===== src/rtl/hcsr04_multi_ranger.sv =====
// hcsr04_multi_ranger: sequential trigger/echo timing controller for N ultrasonic rangers.
// Sweeps enabled channels in ascending order, reporting each echo width as a one-cycle record.
module hcsr04_multi_ranger #(
  parameter int N_CH     = 4,
  parameter int CNT_W    = 16,
  parameter int TRIG_CYC = 1,
  parameter int WAIT_MAX = 3000,
  parameter int ECHO_MAX = 6000,
  parameter int HOLDOFF  = 6000,
  parameter int CH_W     = (N_CH > 1) ? $clog2(N_CH) : 1
) (
  input  logic             clk,
  input  logic             n_rst,
  input  logic             ping_i,
  input  logic             auto_mode_i,
  input  logic [N_CH-1:0]  ch_en_i,
  input  logic [N_CH-1:0]  echo_in_i,
  output logic [N_CH-1:0]  trigger_o,
  output logic             busy_o,
  output logic             meas_valid_o,
  output logic [CH_W-1:0]  meas_ch_o,
  output logic [CNT_W-1:0] meas_count_o,
  output logic             meas_timeout_o,
  output logic             sweep_done_o
);
  typedef enum logic [2:0] {IDLE, TRIG, WAIT, ECHO, REPORT, HOLD} state_t;
  localparam logic [CNT_W-1:0] TRIG_LAST = CNT_W'(TRIG_CYC - 1);
  localparam logic [CNT_W-1:0] WAIT_LAST = CNT_W'(WAIT_MAX - 1);
  localparam logic [CNT_W-1:0] ECHO_SAT  = CNT_W'(ECHO_MAX);
  localparam logic [CNT_W-1:0] HOLD_LAST = CNT_W'(HOLDOFF - 1);
  state_t            state_q;
  logic [N_CH-1:0]   sync_q, echo_s_q, en_q, trigger_q;
  logic [CH_W-1:0]   ch_q, meas_ch_q, first_ch_d, next_ch_d;
  logic [CNT_W-1:0]  cnt_q, meas_count_q;
  logic              busy_q, meas_valid_q, meas_timeout_q, sweep_done_q;
  logic              has_next_d, echo_act;
  always_ff @(posedge clk or negedge n_rst) begin
    if (!n_rst) begin
      sync_q   <= '0;
      echo_s_q <= '0;
    end else begin
      sync_q   <= echo_in_i;
      echo_s_q <= sync_q;
    end
  end
  assign echo_act = echo_s_q[ch_q];
  // Descending scans so the lowest qualifying index is the one kept.
  always_comb begin
    first_ch_d = '0;
    next_ch_d  = '0;
    has_next_d = 1'b0;
    for (int i = N_CH - 1; i >= 0; i--) begin
      if (ch_en_i[i]) first_ch_d = CH_W'(i);
      if (en_q[i] && i > int'(ch_q)) begin
        next_ch_d  = CH_W'(i);
        has_next_d = 1'b1;
      end
    end
  end
  always_ff @(posedge clk or negedge n_rst) begin
    if (!n_rst) begin
      state_q        <= IDLE;
      en_q           <= '0;
      ch_q           <= '0;
      cnt_q          <= '0;
      trigger_q      <= '0;
      busy_q         <= 1'b0;
      meas_valid_q   <= 1'b0;
      meas_ch_q      <= '0;
      meas_count_q   <= '0;
      meas_timeout_q <= 1'b0;
      sweep_done_q   <= 1'b0;
    end else begin
      meas_valid_q <= 1'b0;
      sweep_done_q <= 1'b0;
      case (state_q)
        IDLE: if ((ping_i || auto_mode_i) && |ch_en_i) begin
          en_q      <= ch_en_i;
          ch_q      <= first_ch_d;
          trigger_q <= N_CH'(1) << first_ch_d;
          cnt_q     <= '0;
          busy_q    <= 1'b1;
          state_q   <= TRIG;
        end
        TRIG: if (cnt_q == TRIG_LAST) begin
          trigger_q <= '0;
          cnt_q     <= '0;
          state_q   <= WAIT;
        end else cnt_q <= cnt_q + 1'b1;
        WAIT: if (echo_act) begin
          cnt_q   <= CNT_W'(1);
          state_q <= ECHO;
        end else if (cnt_q == WAIT_LAST) begin
          meas_valid_q   <= 1'b1;
          meas_ch_q      <= ch_q;
          meas_count_q   <= '0;
          meas_timeout_q <= 1'b1;
          state_q        <= REPORT;
        end else cnt_q <= cnt_q + 1'b1;
        ECHO: if (!echo_act || cnt_q == ECHO_SAT) begin
          meas_valid_q   <= 1'b1;
          meas_ch_q      <= ch_q;
          meas_count_q   <= cnt_q;
          meas_timeout_q <= echo_act;
          state_q        <= REPORT;
        end else cnt_q <= cnt_q + 1'b1;
        REPORT: begin
          cnt_q   <= '0;
          state_q <= HOLD;
        end
        HOLD: if (cnt_q == HOLD_LAST) begin
          cnt_q <= '0;
          if (has_next_d) begin
            ch_q      <= next_ch_d;
            trigger_q <= N_CH'(1) << next_ch_d;
            state_q   <= TRIG;
          end else begin
            sweep_done_q <= 1'b1;
            busy_q       <= 1'b0;
            state_q      <= IDLE;
          end
        end else cnt_q <= cnt_q + 1'b1;
        default: state_q <= IDLE;
      endcase
    end
  end
  assign trigger_o      = trigger_q;
  assign busy_o         = busy_q;
  assign meas_valid_o   = meas_valid_q;
  assign meas_ch_o      = meas_ch_q;
  assign meas_count_o   = meas_count_q;
  assign meas_timeout_o = meas_timeout_q;
  assign sweep_done_o   = sweep_done_q;
endmodule


===== config.mk =====
export PLATFORM = ihp-sg13g2
export DESIGN_NAME = hcsr04_multi_ranger
export DESIGN_NICKNAME = d
export VERILOG_FILES = /design/src/rtl/hcsr04_multi_ranger.sv
export SDC_FILE = /design/constraint.sdc
export NUM_CORES = 1
export LEC_CHECK = 0
export BUFFER_PORTS_ARGS = -buffer_cell sg13g2_buf_2
export CAP_MARGIN = 5
export CORE_MARGIN = 22
export CORE_UTILIZATION = 30
export CTS_CLUSTER_DIAMETER = 30
export DETAILED_ROUTE_END_ITERATION = 6
export MAX_ROUTING_LAYER = Metal4
export PLACE_DENSITY_LB_ADDON = 0.25
export SKIP_CTS_REPAIR_TIMING = 1
export SLEW_MARGIN = 20
export SYNTH_ARGS = -nofsm -noshare
export SYNTH_HDL_FRONTEND = slang
export SYNTH_SLANG_ARGS = --single-unit

===== constraint.sdc =====
create_clock -name clk -period 1.9 [get_ports clk]
set_input_delay 0.38 -clock clk [delete_from_list [all_inputs] [get_ports clk]]
set_output_delay 0.38 -clock clk [all_outputs]
set_load 0.05 [all_outputs]

==> flow_metrics.tcl <==
set metrics [dict create \
    drv_fanout 1 \
    critPathArrivalTime_ns 1.89 \
    metal3_length_um 4950 \
    finalHoldViolCount 0 \
    crit_required_ns 2.11 \
    place_area_um2 5790 \
    timing.hold.ws_ns 0.134 \
    n_tap_cell 0 \
    finalCritPeriodShare_pct 88.1 \
    viasPerCell 6.34 \
    setup_viol 0 \
    power_frac_clock_pct 37.7 \
    num_vias 2504 \
    worstPathCellList "and4_1 > nand4_1 > o21ai_1 > nand2_2 > buf_1 > buf_1 > mux2_1" \
    max_stage_delay_ns 0.28 \
    cts_tree "done" \
    fin_area_um2 6210 \
    cp_max_fo 7 \
    die_w_um 179 \
    final_common_cell "dfrbpq_1" \
    slowest_stage "nand4_1" \
    cts_buffers 17 \
    fin_util_pct 34.8 \
    grt_util_all_layers_pct 6.57 \
    cts.clk_slew.worst_paths_ns 0.03 \
    slew_headroom_pct 85.0 \
    layout.nets 403 \
    worst_slew_pin_slew_ns 0.375 \
    antenna_found_initial 0 \
    grt_pass1_wl_um 16700 \
    area_growth_pct 12.9 \
    die_area_um2 32200 \
    ios 38 \
    skew_ns 0.00542 \
    synth_area_per_cell_um2 17.0 \
    setup_tns_ns 0 \
    synth_fp_nets 335 \
    wl_per_cell_um 26.5 \
    path_buf_inv 2 \
    drt-total-wl_um 10500 \
    layout_common_cells "dfrbpq_1 (58), buf_2 (39), o21ai_1 (38)" \
    drc_errors 0 \
    min_period_ns 1.67 \
    synthCells 323 \
    wl_metal4_um 173 \
    synth.yosys.seq_area_share_pct 51.6 \
    synth-seq-cells 58 \
    synthesis.area_um2 5500 \
    start_util_pct 30.8 \
    status "complete, but fails checks" \
    maxCapViolCount 0 \
    rsz0062_at_grt "no" \
    drt_pass1_iterations 4 \
    crit_family "simple AND/OR/NAND/NOR gates" \
    crit_top_cell "buf_1" \
    first_iter_violations 139 \
    core_area_um2 17800 \
    slew_viol_final 0 \
    portBuffers 37 \
    htree_num_levels 4 \
    power_density_nw_per_um2 428 \
    violations "max-fanout violations" \
    leakage_uw 0.749 \
    grt_max_degree 17 \
    antenna_cells 0 \
    insertion_delay_ns 0.33 \
    crit_type "flop to flop" \
    die_h_um 179 \
    ys_types 35 \
    combinationalPowerShare_pct 1.5 \
    gp_congestion 0.578 \
    p_int_uw 2270 \
    p_seq_share_pct 60.7 \
    fp-row-count 35 \
    overflow 0 \
    place_hpwl_um 7910 \
    wl_metal2_um 5330 \
    cts_root_buf "buf_4" \
    hold_class "input pin to flop" \
    timing.fmax_mhz 597 \
    clock_tree.buffer_depth 2 \
    p_sw_share_pct 14.6 \
    grt_pass1_vias 2717 \
    critPathLaunchType "flop" \
    drive_gt1_share_pct 16.5 \
    cts.sinks 58 \
    endpoint_kind "flop" \
    detail-route-antenna-nets 0 \
    synth_warnings 1 \
    ir_worst_vdd_v 0.00512 \
    p_sw_uw 388 \
]
## power groups by stage
stage	sequential, µW	clock [µW]	combinational [µW]
floorplan	1630	0	10.0
global placement	1630	0	40.6
detailed placement	1630	0	41.2
CTS	1610	1030	41.4
global route	1610	1090	45.4
finish	1610	1000	40.4
## layer usage
layer,share of wire [%],vias up,global-route usage [%]
Metal1,-,1329,-
Metal2,51,1147,11.1
Metal3,47,28,8.02
Metal4,1.7,0,0.129
Metal5,0,-,-
## state kept, by name (all words and copies together) (netlist names)
signal	count
busy_o	1
ch_q	2
cnt_q	16
echo_s_q	4
en_q	3
meas_ch_o	2
meas_count_o	16
meas_timeout_o	1
meas_valid_o	1
state_q	3
sweep_done_o	1
sync_q	4
trigger_o	4
## logic make-up (layout without fill, tap and decap cells)
group | after synthesis | after routing | synth area share, %
simple gates | 144 | 144 | 24.7
compound gates | 76 | 76 | 13.8
flops | 58 | 58 | 51.6
buf+inv | 36 | 108 | 6.50
mux | 9 | 9 | 3.33
## per-stage QoR
step                power, µW  setup WS, ns  instances
CTS                      2690         0.258        395
global placement         1670         0.293        372
floorplan                1640         0.517        323
detailed placement       1670         0.270        372
finish                   2660         0.225        395
global route             2750        0.0832        395
## Yosys cell counts
cell type	instances	share of area (%)
a21oi_2	1	0.26
inv_1	24	2.4
nor2_1	23	3.0
nand2_2	2	0.40
mux2_1	8	2.6
nor3_1	14	2.3
nor4_1	4	0.79
buf_16	2	1.6
nor2b_2	1	0.23
and4_1	3	0.79
buf_1	4	0.53
mux4_1	1	0.69
buf_8	3	1.3
nand3b_1	2	0.46
a22oi_1	1	0.20
a221oi_1	3	0.79
nand3_1	24	4.0
a21o_2	1	0.26
or3_1	8	1.8
and3_1	2	0.46
o21ai_1	38	6.3
nand2_1	21	2.8
a21oi_1	21	3.5
nor2b_1	3	0.49
nand4_1	9	1.8
nor4_2	1	0.40
nor3_2	2	0.59
a21o_1	11	2.5
nand2b_1	10	1.6
dfrbpq_1	58	52
and2_1	6	0.99
inv_2	1	0.13
or4_1	3	0.79
buf_4	2	0.53
or2_1	6	0.99
## path summary, 6_finish.rpt
check                                  start                to  slack (ns)  depth (start not counted)
worst max-delay path                cnt_q[8]  meas_count_o[15]        0.23                          7
worst min-delay path            echo_in_i[2]         sync_q[2]        0.13                          1
worst max register to register      cnt_q[8]  meas_count_o[15]        0.23                          7
worst min register to register     sync_q[3]       echo_s_q[3]        0.19                          0
max in group asynchronous              n_rst   meas_count_o[4]        1.13                          3
min in group asynchronous              n_rst          cnt_q[1]        0.27                          1
## cell type report
type                       instances  area, µm²
clock buffer                      17        392
clock inverter                     6       32.7
fill                            1198      11600
inverter                          25        138
multi-input combinational        229       2300
sequential                        58       2840
timing repair buffer              60        506
## worst reg2reg max path, delay by kind of cell (launching register included)
family                 cells  stage delay (ns)
buffers and inverters      2             0.30
multiplexers               1             0.15
flip-flops                 1             0.26
AO/OA/AOI/OAI              1             0.25
AND/OR/NAND/NOR            3             0.60
Power figures use the tool's default switching activity.
